## src/rtl/life_pkg.sv

```systemverilog
// Shared definitions for the life arena cell access blocks.
package life_pkg;

  // Width of cell coordinates, shared with cell_reader.
  localparam int CELL_COORD_W = 8;

  // Writer FSM state encoding.
  typedef enum logic [1:0] {
    ST_IDLE  = 2'd0,
    ST_READ  = 2'd1,
    ST_WRITE = 2'd2
  } state_t;

endpackage

```

## src/rtl/cell_writer_if.sv

```systemverilog
// Request side of the cell writer: start/ready handshake plus the target cell.
//
// Handshake: a request is accepted on a rising clk edge where start=1 and
// ready=1; cell_column/cell_row/cell_value are sampled on that edge only.
// start while ready=0 is ignored, never queued. Completion is signalled by a
// one-cycle done pulse; error pulses with done when the request was dropped
// for being outside the arena.
interface cell_writer_if
  import life_pkg::*;
();

  logic                    start;
  logic                    ready;
  logic                    done;
  logic                    error;
  logic [CELL_COORD_W-1:0] cell_column;
  logic [CELL_COORD_W-1:0] cell_row;
  logic                    cell_value;

  // Requester: next-generation update logic or the seed/edit loader.
  modport master (
    output start,
    output cell_column,
    output cell_row,
    output cell_value,
    input  ready,
    input  done,
    input  error
  );

  // The cell writer itself.
  modport slave (
    input  start,
    input  cell_column,
    input  cell_row,
    input  cell_value,
    output ready,
    output done,
    output error
  );

endinterface

```

## src/rtl/cell_writer.sv

```systemverilog
// Read-modify-write of a single cell in the life arena: select the row, capture
// it with one bit replaced, then write the whole row back.
module cell_writer
  import life_pkg::*;
#(
  parameter int ARENA_WIDTH  = 10,
  parameter int ARENA_HEIGHT = 10
) (
  input  logic                    clk,
  input  logic                    reset,
  cell_writer_if.slave            req,
  output logic [CELL_COORD_W-1:0] arena_row_select,
  input  logic [ARENA_WIDTH-1:0]  arena_columns,
  output logic [ARENA_WIDTH-1:0]  arena_columns_out,
  output logic                    arena_write_enable,
  output state_t                  fsm_state
);

  state_t                  state;
  state_t                  state_next;
  logic [CELL_COORD_W-1:0] col_q;
  logic [CELL_COORD_W-1:0] row_q;
  logic                    val_q;
  logic                    drop_q;
  logic [ARENA_WIDTH-1:0]  row_word_q;
  logic [ARENA_WIDTH-1:0]  row_mod;
  logic                    accept;
  logic                    in_range;

  assign fsm_state = state;
  assign accept    = (state == ST_IDLE) && req.start;
  assign in_range  = (32'(req.cell_column) < 32'(ARENA_WIDTH)) &&
                     (32'(req.cell_row) < 32'(ARENA_HEIGHT));

  // Captured row with the target column replaced by the latched value.
  always_comb begin
    row_mod = arena_columns;
    for (int i = 0; i < ARENA_WIDTH; i++) begin
      if (col_q == CELL_COORD_W'(i)) row_mod[i] = val_q;
    end
  end

  // State register.
  always_ff @(posedge clk) begin
    if (reset) state <= ST_IDLE;
    else       state <= state_next;
  end

  // Request capture, drop flag and the modified row word.
  always_ff @(posedge clk) begin
    if (reset) begin
      col_q      <= '0;
      row_q      <= '0;
      val_q      <= 1'b0;
      drop_q     <= 1'b0;
      row_word_q <= '0;
    end else begin
      // Only an accepted start may touch the latched request.
      if (accept) begin
        col_q <= req.cell_column;
        row_q <= req.cell_row;
        val_q <= req.cell_value;
      end
      drop_q <= accept && !in_range;
      if (state == ST_READ) row_word_q <= row_mod;
    end
  end

  // Next state and outputs. Reset gates the write enable combinationally so
  // a WRITE cycle that coincides with reset never reaches the arena.
  always_comb begin
    state_next         = state;
    req.ready          = 1'b0;
    arena_row_select   = '0;
    arena_write_enable = 1'b0;
    case (state)
      ST_IDLE: begin
        req.ready = 1'b1;
        if (req.start && in_range) state_next = ST_READ;
      end
      ST_READ: begin
        arena_row_select = row_q;
        state_next       = ST_WRITE;
      end
      ST_WRITE: begin
        arena_row_select   = row_q;
        arena_write_enable = !reset;
        state_next         = ST_IDLE;
      end
      default: state_next = ST_IDLE;
    endcase
    req.error         = drop_q && !reset;
    req.done          = req.error || arena_write_enable;
    arena_columns_out = arena_write_enable ? row_word_q : '0;
  end

endmodule
```

## src/flat_wrapper.sv

```systemverilog
// flat-port wrapper written by rule: the top's interface ports become plain ports
module cell_writer_flat import life_pkg::*;
#(
  parameter int ARENA_WIDTH  = 10,
  parameter int ARENA_HEIGHT = 10
)
  (clk, reset, arena_row_select, arena_columns, arena_columns_out, arena_write_enable, fsm_state, req_start, req_cell_column, req_cell_row, req_cell_value, req_ready, req_done, req_error);
  cell_writer_if req_i ();
  input  logic clk;
  input  logic reset;
  output logic [CELL_COORD_W-1:0] arena_row_select;
  input  logic [ARENA_WIDTH-1:0] arena_columns;
  output logic [ARENA_WIDTH-1:0] arena_columns_out;
  output logic arena_write_enable;
  output state_t fsm_state;
  input wire logic [$bits(req_i.start)-1:0] req_start;
  input wire logic [$bits(req_i.cell_column)-1:0] req_cell_column;
  input wire logic [$bits(req_i.cell_row)-1:0] req_cell_row;
  input wire logic [$bits(req_i.cell_value)-1:0] req_cell_value;
  output wire logic [$bits(req_i.ready)-1:0] req_ready;
  output wire logic [$bits(req_i.done)-1:0] req_done;
  output wire logic [$bits(req_i.error)-1:0] req_error;
  assign req_i.start = req_start;
  assign req_i.cell_column = req_cell_column;
  assign req_i.cell_row = req_cell_row;
  assign req_i.cell_value = req_cell_value;
  assign req_ready = req_i.ready;
  assign req_done = req_i.done;
  assign req_error = req_i.error;
  cell_writer #(.ARENA_WIDTH(ARENA_WIDTH), .ARENA_HEIGHT(ARENA_HEIGHT)) u_core (.clk(clk), .reset(reset), .req(req_i), .arena_row_select(arena_row_select), .arena_columns(arena_columns), .arena_columns_out(arena_columns_out), .arena_write_enable(arena_write_enable), .fsm_state(fsm_state));
endmodule
```

## config.mk

```make
export PLATFORM = asap7
export DESIGN_NAME = cell_writer_flat
export DESIGN_NICKNAME = d
export VERILOG_FILES = /design/src/rtl/life_pkg.sv /design/src/rtl/cell_writer_if.sv /design/src/rtl/cell_writer.sv /design/src/flat_wrapper.sv
export SDC_FILE = /design/constraint.sdc
export NUM_CORES = 1
export LEC_CHECK = 0
export BUFFER_PORTS_ARGS = -buffer_cell BUFx2_ASAP7_75t_R
export CAP_MARGIN = 40
export CELL_PAD_IN_SITES_DETAIL_PLACEMENT = 0
export CELL_PAD_IN_SITES_GLOBAL_PLACEMENT = 1
export CORE_MARGIN = 3
export CORE_UTILIZATION = 36
export CORNER = BC
export CTS_CLUSTER_DIAMETER = 30
export DETAILED_ROUTE_END_ITERATION = 10
export GPL_TIMING_DRIVEN = 0
export PLACE_DENSITY = 0.76
export SYNTH_ARGS = -nofsm -noshare
export SYNTH_HDL_FRONTEND = slang
export SYNTH_SLANG_ARGS = --single-unit
```

## constraint.sdc

```tcl
# times in ps, capacitances in fF
create_clock -name clk -period 174 [get_ports clk]
set_clock_uncertainty 15 [all_clocks]
set_input_delay 26.1 -clock clk [delete_from_list [all_inputs] [get_ports clk]]
set_output_delay 26.1 -clock clk [all_outputs]
set_load 10 [all_outputs]
```

After elaboration in Yosys (flattened, before gate mapping) --
Index checks and enable logic that the tools add are counted.
Word-level totals: logic and storage cells 47, bits in registers 30, output and inout bits 24, input port bits 30
Operators by class: equality and inequality tests 12, multiplexer cells 16, magnitude comparators 2, reduce and logical (&&, ||, !) cells 11
Operators by type and width (number):
- == test 8 x 3 -> 1 bit, second input constant | 4
- == test 8 x 2 -> 1 bit, second input constant | 2
- == test 8 x 4 -> 1 bit, second input constant | 2
- < comparator 8 x 4 -> 1 bit, second input constant | 2
- two-way mux 1 bit | 12
- two-way mux 10 bit | 1
- == test 8 x 1 -> 1 bit, second input constant | 1
- logical NOT 8 bit | 1
- two-way mux 8 bit | 1
- logical AND 1 bit | 5
- case mux 2 bit (2 select lines) | 1
- == test 2 x 1 -> 1 bit, second input constant | 1
- == test 2 bit, second input constant | 1
- logical NOT 1 bit | 2
- logical NOT 2 bit | 1
- two-way mux 2 bit | 1
- inequality test 2 bit, second input constant | 1
- OR reduction 2 bit | 1
- logical OR 1 bit | 1

Longest topological paths before layout --
Gate-level depths: netlist of the first run.
depth after elaboration 5, gate-level depth with buffers 5, depth with buffers taken out 4

Worst setup path before layout of the first run --
No wires, ideal clock.
path type register to output, start register u_core.state[0], in the netlist u_core.fsm_state[0], end output port req_done, path slack -38.0 ps, path buffers 0, data required time 132.9 ps, stages on the path, launching flop included 5, arrival 170.9 ps, cells stage by stage DFFHQNx1 > INVx2 > OR3x1 > INVx1 > OR2x2
On the way: cells in the longest elaborated chain, start to end 3
Ends and longest elaborated chain:
- start, declared | line cell_writer.sv:19 | state_t state;
- start signal, assigned | line cell_writer.sv:46 | else state <= state_next;
- == test 2 bit | line cell_writer.sv:76 | case (state)
- two-way mux 1 bit | line cell_writer.sv:76
- named net arena_write_enable | line flat_wrapper.sv:14 | output logic arena_write_enable;
- logical OR 1 bit | line cell_writer.sv:93 | req.done = req.error || arena_write_enable;
- end, declared | line flat_wrapper.sv:21 | output wire logic [$bits(req_i.done)-1:0] req_done;
The timed path passes the listed nets, and every way through them passes these cells.

Worst setup path in the final report of the first run --
start register u_core.state[0], in the netlist u_core.fsm_state[0], end output port arena_row_select[7]
On the way: cells in the longest elaborated chain, start to end 3, elaborated cells on any way between the ends 4, classes of those cells eq/ne (2); mux (1); reduce/logical (1)
Ends and longest elaborated chain:
- == test 2 bit / == test 2 x 1 -> 1 bit (equally long branches) | line cell_writer.sv:76
- OR reduction 2 bit (no source line) (*)
- two-way mux 8 bit (*) | line cell_writer.sv:76
- end, declared | line flat_wrapper.sv:11 | output logic [CELL_COORD_W-1:0] arena_row_select;
Every way passes the cells marked *; elsewhere a longest branch is shown, timed or not.

==> metrics.md, run 1 <==
| Metric | Value |
|---|---|
| Status | finished with violations |
| Failing checks | negative setup slack |
| RR Startpoint | u_core.fsm_state[0] |
| Initial Util | 0.378 |
| Die W | 13.9 um |
| Wire length per cell | 2.01 um |
| Power Internal | 390 uW |
| Layout area overhead | 62.9% |
| DP Area | 29.8 um2 |
| Mean area per synthesized cell | 0.127 um2 |
| Leakage | 0.0264 uW |
| Fillers | 334 |
| Worst path depth | 4 |
| Dpl hpwl | 496 um |
| Boundary pin count | 54 |
| Gr usage total | 0.0412 |
| Worst path max stage delay | 50 ps |
| Slowest-stage cell, CP | DFFHQNx2 |
| Post-route cell area | 36.5 um2 |
| Total gr overflow | 0 |
| Setup crit end | arena_row_select[7] |
| Max FO, Critical Path | 8 |
| Tcrit/Tclk final | 1.24 |
| # diodes | 0 |
| Synth Instances | 176 |
| Top-area cell type share of the netlist area | 0.391 |
| Crit path DAT | 175 ps |
| Post-synthesis sequential area ratio | 0.391 |
| Worst hold path class | in2reg |
| Reg2reg path depth | 9 |
| Slew Viols, Final | 0 |
| Clk Latency, worst-skew pair | 37 ps |
| Clock sink count | 30 |
| Worst reg2reg path endpoint | u_core.col_q[5] |
| Simple logic cell fraction of the synthesized area | 0.345 |
| DRT antenna net count | 0 |
| Logic pwr share | 0.209 |
| Commonest non-fill, non-tap cell in the layout | BUFx2 |
| Unique masters post-synth | 24 |
| CTS tree | done |
| Pwr dens | 14,700 mW/mm2 |
| Final setup margin | -42.5 ps |
| Slew margin rel. | 0.844 |
| Main synth FF type | DFFHQNx1 |
| CTS Buf Count | 5 |
| Core Area | 59.2 um2 |
| Root buf cell | BUFx2 |
| Placer congestion estimate | 0.517 |
| Final hold vios | 0 |
| Global-route wire length before repair | 994 um |
| Adder-cell share of the synthesized area | 0 |
| Synth area leader | DFFHQNx1 |
| Critical Path, Cell by Cell | BUFx6f > XNOR2x2 > NOR2x1 > BUFx6f |
| NetSw | 147 uW |
| Netlist Area Pre-Place | 22.4 um2 |
| Worst path most repeated cell | BUFx6f |
| Post-synthesis net count | 206 |
| Worst endpoint required time | 133 ps |
| Sequential power share | 0.516 |
| Final setup violation count | 50 |
| Yosys reg bits | 30 |
| Compound-cell area share of the yosys netlist | 0.179 |
| CP endpoint kind | output port |
| Synth area leaders | DFFHQNx1 (39%), OA211x2 (12%), NAND2x1 (7.8%) |
| Routed vias | 2,036 |
| Residual DRC | 0 |
| Clock Tree Buf Depth | 2 |
| Setup WS pre-CTS | -17.7 ps |
| Pwr Total | 537 uW |
| Minimum clock period | 216 ps |
| Vias in the first global route | 1,978 |
| Largest family of logic cells by synthesized area | simple AND/OR/NAND/NOR gates |
| Share of cells above drive strength 1 | 0.625 |
| Worst Tran Pin Value | 50.0 ps |
| IO Port Bufs | 52 |
| # nets final | 304 |
| Most frequent cells in the layout | BUFx2 (63), BUFx6f (36), DFFHQNx1 (28), OA211x2 (23), NAND2x1 (19) |
| Clock power share | 0.276 |
| Unrepaired setup endpoints after global routing | true |
| WHS | 4.25 ps |
| Largest net degree at the start of global routing | 11 |
| Yosys warns | 1 |
| Max-cap viol count | 0 |
| Critical path's top delay family | flip-flops |
| Total routed wirelength | 666 um |
| Switch share | 0.274 |
| Number of buffer and inverter stages on the critical path | 2 |
| # rows | 28 |
| Asr flop ratio synth | 0 |
| CP Class | reg2out |
| Die Y | 13.9 um |
| Number of DRC markers in iteration 0 | 64 |
| Die ar. | 193 um2 |
| DR pass1 iterations | 4 |
| DR vias/cell | 6.15 |
| Clk slew on worst S/H paths | 21 ps |
| Xor-xnor portion of the synthesized cell area | 0.00717 |
| Reg-to-reg slack, setup | -35 ps |
| Worst setup path start | u_core.fsm_state[0] |
| VDD IR-drop max | 3760 uV |
| F_max | 4620 MHz |
| # H-tree levels | 2 |
| Nature of the critical path startpoint | register |
-- timing repair --
| action | 4_1_cts | 5_1_grt |
|---|---|---|
| pin swaps | 15 | 22 |
| hold endpoints to repair | 19 | 0 |
| resized for setup | 85 | 20 |
| setup buffers | 11 | 4 |
| cloned | 2 | 3 |
| endpoints found under the setup margin | 29 | 47 |
| hold buffers | 19 | 0 |
-- stage by stage --
step	util	instances	TNS, ps
global route	0.616	331	-1638
floorplan	-	176	-103
finish	0.616	331	-1436
detailed placement	0.503	284	-236
CTS	0.594	324	-830
global placement	0.503	284	-237
-- cells by family (layout without fill, tap and decap cells) --
kind of cell | count (synthesis) | in the layout
buf+inv | 29 | 128
xor+xnor | 1 | 1
simple gates | 80 | 80
compound gates | 36 | 36
flops | 30 | 30
-- worst min-delay path by stage --
stage / from / endpoint / cells after the start
finish: req_cell_row[0] / u_core.row_q[0] / 3
global route: arena_columns[6] / u_core.row_word_q[6] / 3
CTS: arena_columns[5] / u_core.row_word_q[5] / 3
detailed placement: req_start / u_core.drop_q / 2
global placement: req_start / u_core.drop_q / 2
floorplan: req_start / u_core.drop_q / 1
-- final cells by class --
cell class	instances	area, um2	area share
buffer	13	1.33	0.0364
clock buffer	8	0.583	0.0160
inverter	16	0.846	0.0232
multi-input combinational	117	13.7	0.375
sequential	30	8.78	0.241
tap	56	1.63	0.0448
timing repair buffer	91	9.62	0.264
-- registers in the layout, indices dropped and copies added, names as in the netlist --
| name | flops |
|---|---|
| u_core.row_q | 8 |
| u_core.col_q | 8 |
| u_core.row_word_q | 10 |
| u_core.val_q | 1 |
| u_core.fsm_state | 2 |
| u_core.drop_q | 1 |
-- metal layers --
| metal | routed length (um) | up-vias | track usage | share of wire |
|---|---|---|---|---|
| M1 | - | 823 | - | - |
| M2 | 235 | 1067 | 0.0760 | 0.35 |
| M3 | 299 | 99 | 0.0743 | 0.45 |
| M4 | 59 | 47 | 0.0223 | 0.089 |
| M5 | 72 | 0 | 0.0312 | 0.11 |
| M6 | 0 | 0 | 0 | 0 |
| M7 | 0 | - | 0 | 0 |
-- tightest hold or removal path, stage by stage --
cell,delay [ps]
BUFx2,10
BUFx2,12
OA211x2,21
-- power by group through the flow --
stage                     combinational (uW)  clock [uW]  sequential, uW
final                                    112         148             277
after global routing                     117         159             278
after CTS                                106         150             277
after detailed placement                87.1           0             287
after global placement                  87.3           0             287
after floorplan                         63.6           0             286
-- cells in the mapped netlist, drive strengths merged, types with 2 or more instances --
cell,instances
DFFHQN,30
OA211,23
NAND2,20
NOR2,20
INV,16
BUF,13
OR3,13
AND4,8
AND5,8
AO21,6
AOI21,6
OR4,3
OR5,3
OR2,2
Power figures use the tool's default switching activity.
==> run 2: changes to the inputs <==
--- a/config.mk
+++ b/config.mk
@@ -5,17 +5,18 @@
 export SDC_FILE = /design/constraint.sdc
 export NUM_CORES = 1
 export LEC_CHECK = 0
-export BUFFER_PORTS_ARGS = -buffer_cell BUFx2_ASAP7_75t_R
+export BUFFER_PORTS_ARGS = -buffer_cell BUFx4_ASAP7_75t_R
 export CAP_MARGIN = 40
 export CELL_PAD_IN_SITES_DETAIL_PLACEMENT = 0
 export CELL_PAD_IN_SITES_GLOBAL_PLACEMENT = 1
 export CORE_MARGIN = 3
-export CORE_UTILIZATION = 36
+export CORE_UTILIZATION = 41
 export CORNER = BC
+export CTS_BUF_LIST = BUFx4_ASAP7_75t_R BUFx8_ASAP7_75t_R
 export CTS_CLUSTER_DIAMETER = 30
 export DETAILED_ROUTE_END_ITERATION = 10
 export GPL_TIMING_DRIVEN = 0
-export PLACE_DENSITY = 0.76
+export PLACE_DENSITY = 0.81
 export SYNTH_ARGS = -nofsm -noshare
 export SYNTH_HDL_FRONTEND = slang
 export SYNTH_SLANG_ARGS = --single-unit
==> constraint.sdc (replaced) <==
# times in ps, capacitances in fF
create_clock -name clk -period 200 [get_ports clk]
set_clock_uncertainty 15 [all_clocks]
set_input_delay 30 -clock clk [delete_from_list [all_inputs] [get_ports clk]]
set_output_delay 30 -clock clk [all_outputs]
set_load 10 [all_outputs]
==> run 2 against run 1 <==
  * The run still ends with negative setup slack unresolved
  * Setup slack gained 21 ps
  * Power shrank 7.0%
  * Utilization grew 4.4 points
  * Critical path depth is the same
  * Critical endpoint is now arena_row_select[1]
==> metrics.md, run 2 (synthesis gave the netlist of run 1 again) <==
| Metric | Value |
|---|---|
| Status | finished with violations |
| Failing checks | negative setup slack |
| CP endpoint kind | output port |
| # nets final | 291 (-4.3%) |
| Max FFs per register | 10 (unchanged) |
| Initial Util | 0.434 (+0.0560) |
| CTS tree | done |
| Final setup margin | -21.8 ps (+20.7 ps) |
| Post-route cell area | 34.0 um2 (-6.7%) |
| Crit path DAT | 177 ps (about the same) |
| Max FO, Critical Path | 8 (unchanged) |
| Slew Viols, Final | 0 (unchanged) |
| Worst hold path class | in2reg |
| Minimum clock period | 222 ps |
| Routed vias | 1,964 (-3.5%) |
| Root buf cell | BUFx4 |
| Slew margin rel. | 0.858 (+0.0138) |
| # H-tree levels | 2 (unchanged) |
| Tcrit/Tclk final | 1.11 |
| Final hold vios | 0 (unchanged) |
| Residual DRC | 0 (unchanged) |
| Worst path most repeated cell | BUFx6f |
| Most frequent cells in the layout | BUFx4 (36), BUFx2 (29), DFFHQNx1 (28), BUFx6f (26), OA211x2 (23) |
| Clk Latency, worst-skew pair | 40 ps (+4 ps) |
| F_max | 4510 MHz |
| VDD IR-drop max | 4010 uV (+6.8%) |
| DR vias/cell | 6.25 (+1.7%) |
| Boundary pin count | 54 (unchanged) |
| Worst path max stage delay | 47 ps (-3 ps) |
| Wire length per cell | 1.99 um (-1.2%) |
| DRT antenna net count | 0 (unchanged) |
| Worst Tran Pin Value | 45.6 ps (-4.42 ps) |
| Final setup violation count | 19 (-62%) |
| IO Port Bufs | 52 (unchanged) |
| Largest net degree at the start of global routing | 11 (unchanged) |
| Layout area overhead | 52.1% |
| Critical path's top delay family | flip-flops |
| Die W | 13.4 um (-3.6%) |
| Critical Path, Cell by Cell | BUFx6f > XNOR2x2 > NOR2x1 > BUFx6f |
| # diodes | 0 (unchanged) |
| Dpl hpwl | 497 um (+0.16%) |
| Slowest-stage cell, CP | DFFHQNx2 |
| Total routed wirelength | 624 um (-6.3%) |
| CTS Buf Count | 5 (unchanged) |
| Commonest non-fill, non-tap cell in the layout | BUFx4 |
| Clock sink count | 30 (unchanged) |
| Core Area | 51.6 um2 (-13%) |
| Nature of the critical path startpoint | register |
| Die Y | 13.4 um (-3.6%) |
| Placer congestion estimate | 0.536 (+3.8%) |
| Global-route wire length before repair | 963 um (-3.1%) |
| Unrepaired setup endpoints after global routing | true |
| Pwr dens | 14,700 mW/mm2 (-0.39%) |
| Clock Tree Buf Depth | 2 (unchanged) |
| Vias in the first global route | 1,889 (-4.5%) |
| Leakage | 0.0241 uW (-8.9%) |
| Gr usage total | 0.0423 (+0.00115) |
| Biggest register | u_core.row_word_q |
| Number of DRC markers in iteration 0 | 47 (-27%) |
| Setup tns final | -338 ps (+1098 ps) |
| Largest registers | u_core.row_word_q: 10 flops, u_core.col_q: 8 flops, u_core.row_q: 8 flops |
| Total gr overflow | 0 (unchanged) |
| Number of buffer and inverter stages on the critical path | 2 (unchanged) |
| Clk slew on worst S/H paths | 15 ps (-6 ps) |
| Die ar. | 179 um2 (-7.0%) |
| Worst endpoint required time | 155 ps (+22 ps) |
| DR pass1 iterations | 3 (-1) |
| Max-cap viol count | 0 (unchanged) |
| CP Class | reg2out |
| DP Area | 29.8 um2 (+0.15%) |
| # rows | 26 (-7.1%) |
| Share of cells above drive strength 1 | 0.569 (-0.0568) |
==> run 2: cell types whose count changed in the layout (fill, tap and decap cells not counted), moves of 2 or more <==
| cell | previous run | this run |
|---|---|---|
| BUFx4 | 0 | 36 |
| AND5x1 | 2 | 8 |
| BUFx2 | 63 | 29 |
| INVx1 | 11 | 14 |
| AND5x2 | 6 | 0 |
| BUFx12f | 3 | 1 |
| BUFx6f | 36 | 26 |
| INVx3 | 1 | 3 |
| INVx4 | 2 | 0 |
| BUFx3 | 9 | 4 |
==> run 2: layout make-up <==
cell class	instances	area [um2]
clock inverters	2	0.146
multi-input cells	117	12.5
flip-flops and latches	30	8.78
fillers	288	17.5
inverters	16	0.744
well taps	52	1.52
clock buffers	6	0.685
plain buffers	13	1.11
repair buffers	78	8.57
==> run 2: through the flow <==
| stage | setup slack, ps | power [uW] | utilization | std cells | hold slack [ps] |
|---|---|---|---|---|---|
| 4_1_cts | -21.7 | 503 | 0.652 | 312 | 5.55 |
| 2_1_floorplan | 0.565 | 299 | - | 176 | 14.5 |
| 5_1_grt | -27.7 | 513 | 0.660 | 314 | 5.80 |
| 3_3_place_gp | -4.56 | 327 | 0.579 | 280 | 33.0 |
| 6_report | -21.8 | 500 | 0.660 | 314 | 6.69 |
| 3_5_place_dp | -4.84 | 327 | 0.579 | 280 | 33.8 |
==> run 2: path summary, 6_finish.rpt <==
| check | startpoint | endpoint | slack (ps) | depth (start not counted) |
|---|---|---|---|---|
| max | u_core.fsm_state[0] | arena_row_select[1] | -22 | 4 |
| min | req_start | u_core.drop_q | 7 | 3 |
| max reg2reg | u_core.fsm_state[0] | u_core.col_q[5] | 10 | 7 |
| min reg2reg | u_core.row_word_q[6] | u_core.row_word_q[6] | 36 | 2 |
==> run 2: power by group <==
| part | internal [uW] | switching (uW) |
|---|---|---|
| clock | 87.2 | 83.0 |
| combinational | 48.9 | 38.2 |
| sequential | 235 | 7.18 |
==> run 2: what timing repair did <==
item	CTS	global route
pin swaps	14	8
resized for setup	49	6
setup buffers	4	2
hold buffers	19	0
endpoints found under the hold margin	19	0
setup endpoints to repair	20	21
gates cloned	1	0
==> run 2: worst register-to-register path: cells and delay by family, from the launching register on <==
kind                   cells  stage delay [ps]
flip-flops                 1               48
buffers and inverters      3               60
AND/OR/NAND/NOR            3               39
AO/OA/AOI/OAI              1               26
==> run 2: per-layer routing <==
metal  up-vias  wire [um]  track usage
M1         797          -            -
M2        1026        227       0.0835
M3         109        265       0.0723
M4          32         83       0.0322
M5           0         47       0.0213
M6           0          0            0
M7           -          0            0
==> run 3: changes to the inputs <==
--- a/config.mk
+++ b/config.mk
@@ -17,6 +17,7 @@
 export DETAILED_ROUTE_END_ITERATION = 10
 export GPL_TIMING_DRIVEN = 0
 export PLACE_DENSITY = 0.81
+export SKIP_CTS_REPAIR_TIMING = 1
 export SYNTH_ARGS = -nofsm -noshare
 export SYNTH_HDL_FRONTEND = slang
 export SYNTH_SLANG_ARGS = --single-unit
==> run 3 against run 2 <==
  * The flow still finishes with violations (negative setup slack)
  * Clock-buffer cell count unchanged
  * Global-route usage down 0.18 points
  * Final cell count up 0.32%
  * Flip-flop and latch count is the same
  * Largest cell class unchanged
  * Highest routed layer unchanged
==> metrics.md, run 3 (synthesis gave the netlist of run 1 again) <==
| Metric | Value |
|---|---|
| Status | finished with violations |
| Failing checks | negative setup slack |
| Final setup margin | -23.0 ps (-1.21 ps) |
| DR vias/cell | 6.29 (+0.60%) |
| Boundary pin count | 54 (unchanged) |
| DP Area | 29.8 um2 (unchanged) |
| Largest net degree at the start of global routing | 11 (unchanged) |
| Biggest register | u_core.row_word_q |
| Placer congestion estimate | 0.536 (unchanged) |
| Residual DRC | 0 (unchanged) |
| Wire length per cell | 2.02 um (+1.4%) |
| # diodes | 0 (unchanged) |
| Clock sink count | 30 (unchanged) |
| Post-route cell area | 33.8 um2 (-0.69%) |
| # nets final | 292 (+0.34%) |
| Die W | 13.4 um (unchanged) |
| Largest registers | u_core.row_word_q: 10 flops, u_core.col_q: 8 flops, u_core.row_q: 8 flops |
| Die Y | 13.4 um (unchanged) |
| # rows | 26 (unchanged) |
| DR pass1 iterations | 4 (+1) |
| VDD IR-drop max | 4070 uV (+1.5%) |
| CP endpoint kind | output port |
| # H-tree levels | 2 (unchanged) |
| Gr usage total | 0.0405 (-0.00179) |
| Final setup violation count | 19 (unchanged) |
| CP Class | reg2out |
| Minimum clock period | 223 ps (+1.21 ps) |
| Setup tns final | -383 ps (-44.8 ps) |
| Clock Tree Buf Depth | 2 (unchanged) |
| Worst endpoint required time | 155 ps (about the same) |
| Total gr overflow | 0 (unchanged) |
| Number of buffer and inverter stages on the critical path | 2 (unchanged) |
| WHS | 6.09 ps (-0.597 ps) |
| Pwr dens | 14,800 mW/mm2 (+0.77%) |
| Final hold vios | 0 (unchanged) |
| Max FFs per register | 10 (unchanged) |
| CTS tree | done |
| Slowest-stage cell, CP | DFFHQNx2 |
| Leakage | 0.0233 uW (-3.3%) |
| Max FO, Critical Path | 8 (unchanged) |
| Unrepaired setup endpoints after global routing | true |
| Max-cap viol count | 0 (unchanged) |
| Number of DRC markers in iteration 0 | 66 (+40%) |
| CTS Buf Count | 5 (unchanged) |
| Vias in the first global route | 1,756 (-7.0%) |
| Crit path DAT | 178 ps (about the same) |
| Worst hold path class | in2reg |
| Share of cells above drive strength 1 | 0.570 (+0.00164) |
| Clk slew on worst S/H paths | 15 ps (about the same) |
| Tcrit/Tclk final | 1.11 (+0.00607) |
| Worst path max stage delay | 48 ps (about the same) |
| Commonest non-fill, non-tap cell in the layout | BUFx4 |
| IO Port Bufs | 52 (unchanged) |
| Core Area | 51.6 um2 (unchanged) |
| Setup WS pre-CTS | -4.84 ps (unchanged) |
| Critical Path, Cell by Cell | BUFx3 > XNOR2x2 > NOR2x1 > BUFx6f |
| Total routed wirelength | 635 um (+1.8%) |
| Die ar. | 179 um2 (unchanged) |
| DRT antenna net count | 0 (unchanged) |
| Dpl hpwl | 497 um (unchanged) |
| Slew margin rel. | 0.857 (-0.000903) |
| Initial Util | 0.434 (unchanged) |
| Nature of the critical path startpoint | register |
| Global-route wire length before repair | 917 um (-4.8%) |
| Most frequent cells in the layout | BUFx4 (36), BUFx2 (29), DFFHQNx1 (28), BUFx6f (23), OA211x2 (23) |
| Slew Viols, Final | 0 (unchanged) |
| Worst Tran Pin Value | 45.9 ps (+0.289 ps) |
| Layout area overhead | 51.0% |
| Critical path's top delay family | flip-flops |
| Root buf cell | BUFx4 |
| Routed vias | 1,982 (+0.92%) |
| F_max | 4480 MHz (-0.54%) |
| Clk Latency, worst-skew pair | 40 ps (about the same) |
-- run 3: worst paths after layout --
path                         from                    to  slack (ps)  cells after the start
max           u_core.fsm_state[0]   arena_row_select[1]         -23                      4
min                     req_start         u_core.drop_q           6                      3
min reg2reg  u_core.row_word_q[5]  u_core.row_word_q[5]          34                      2
max reg2reg   u_core.fsm_state[0]       u_core.col_q[5]          17                      6
-- run 3: routing by layer --
metal	vias to the layer above	part of all wire	wire length [um]	global-route usage
M1	799	-	-	-
M2	1027	0.36	231	0.0810
M3	122	0.43	271	0.0624
M4	34	0.13	84	0.0335
M5	0	0.076	48	0.0255
M6	0	0	0	0
M7	-	0	0	0
-- run 3: through the flow --
| step | util | std cells | power (uW) |
|---|---|---|---|
| floorplan | - | 176 | 299 |
| global placement | 0.579 | 280 | 327 |
| detailed placement | 0.579 | 280 | 327 |
| CTS | 0.595 | 288 | 494 |
| global route | 0.656 | 315 | 514 |
| finish | 0.656 | 315 | 500 |
-- run 3: final cells by class --
class	count	area [um2]
Inverter	16	0.744
Sequential cell	30	8.78
Timing Repair Buffer	79	8.34
Buffer	13	1.11
Tap cell	52	1.52
Clock buffer	6	0.685
Clock inverter	2	0.146
Fill cell	294	17.8
Multi-Input combinational cell	117	12.5
-- run 3: worst reg2reg max path, stage by stage (launching register included) --
cell	delay, ps
DFFHQNx2	49
BUFx3	19
AND2x4	18
NAND2x1	14
BUFx2	31
NAND2x1	10
OA211x2	26
-- run 3: report_power, final --
group / total [uW] / leakage, uW / internal (uW) / switching, uW
clock: 170 / 0.000631 / 87.2 / 83.3
sequential: 242 / 0.00495 / 235 / 7.20
combinational: 87.2 / 0.0177 / 48.9 / 38.4
total: 500 / 0.0233 / 371 / 129
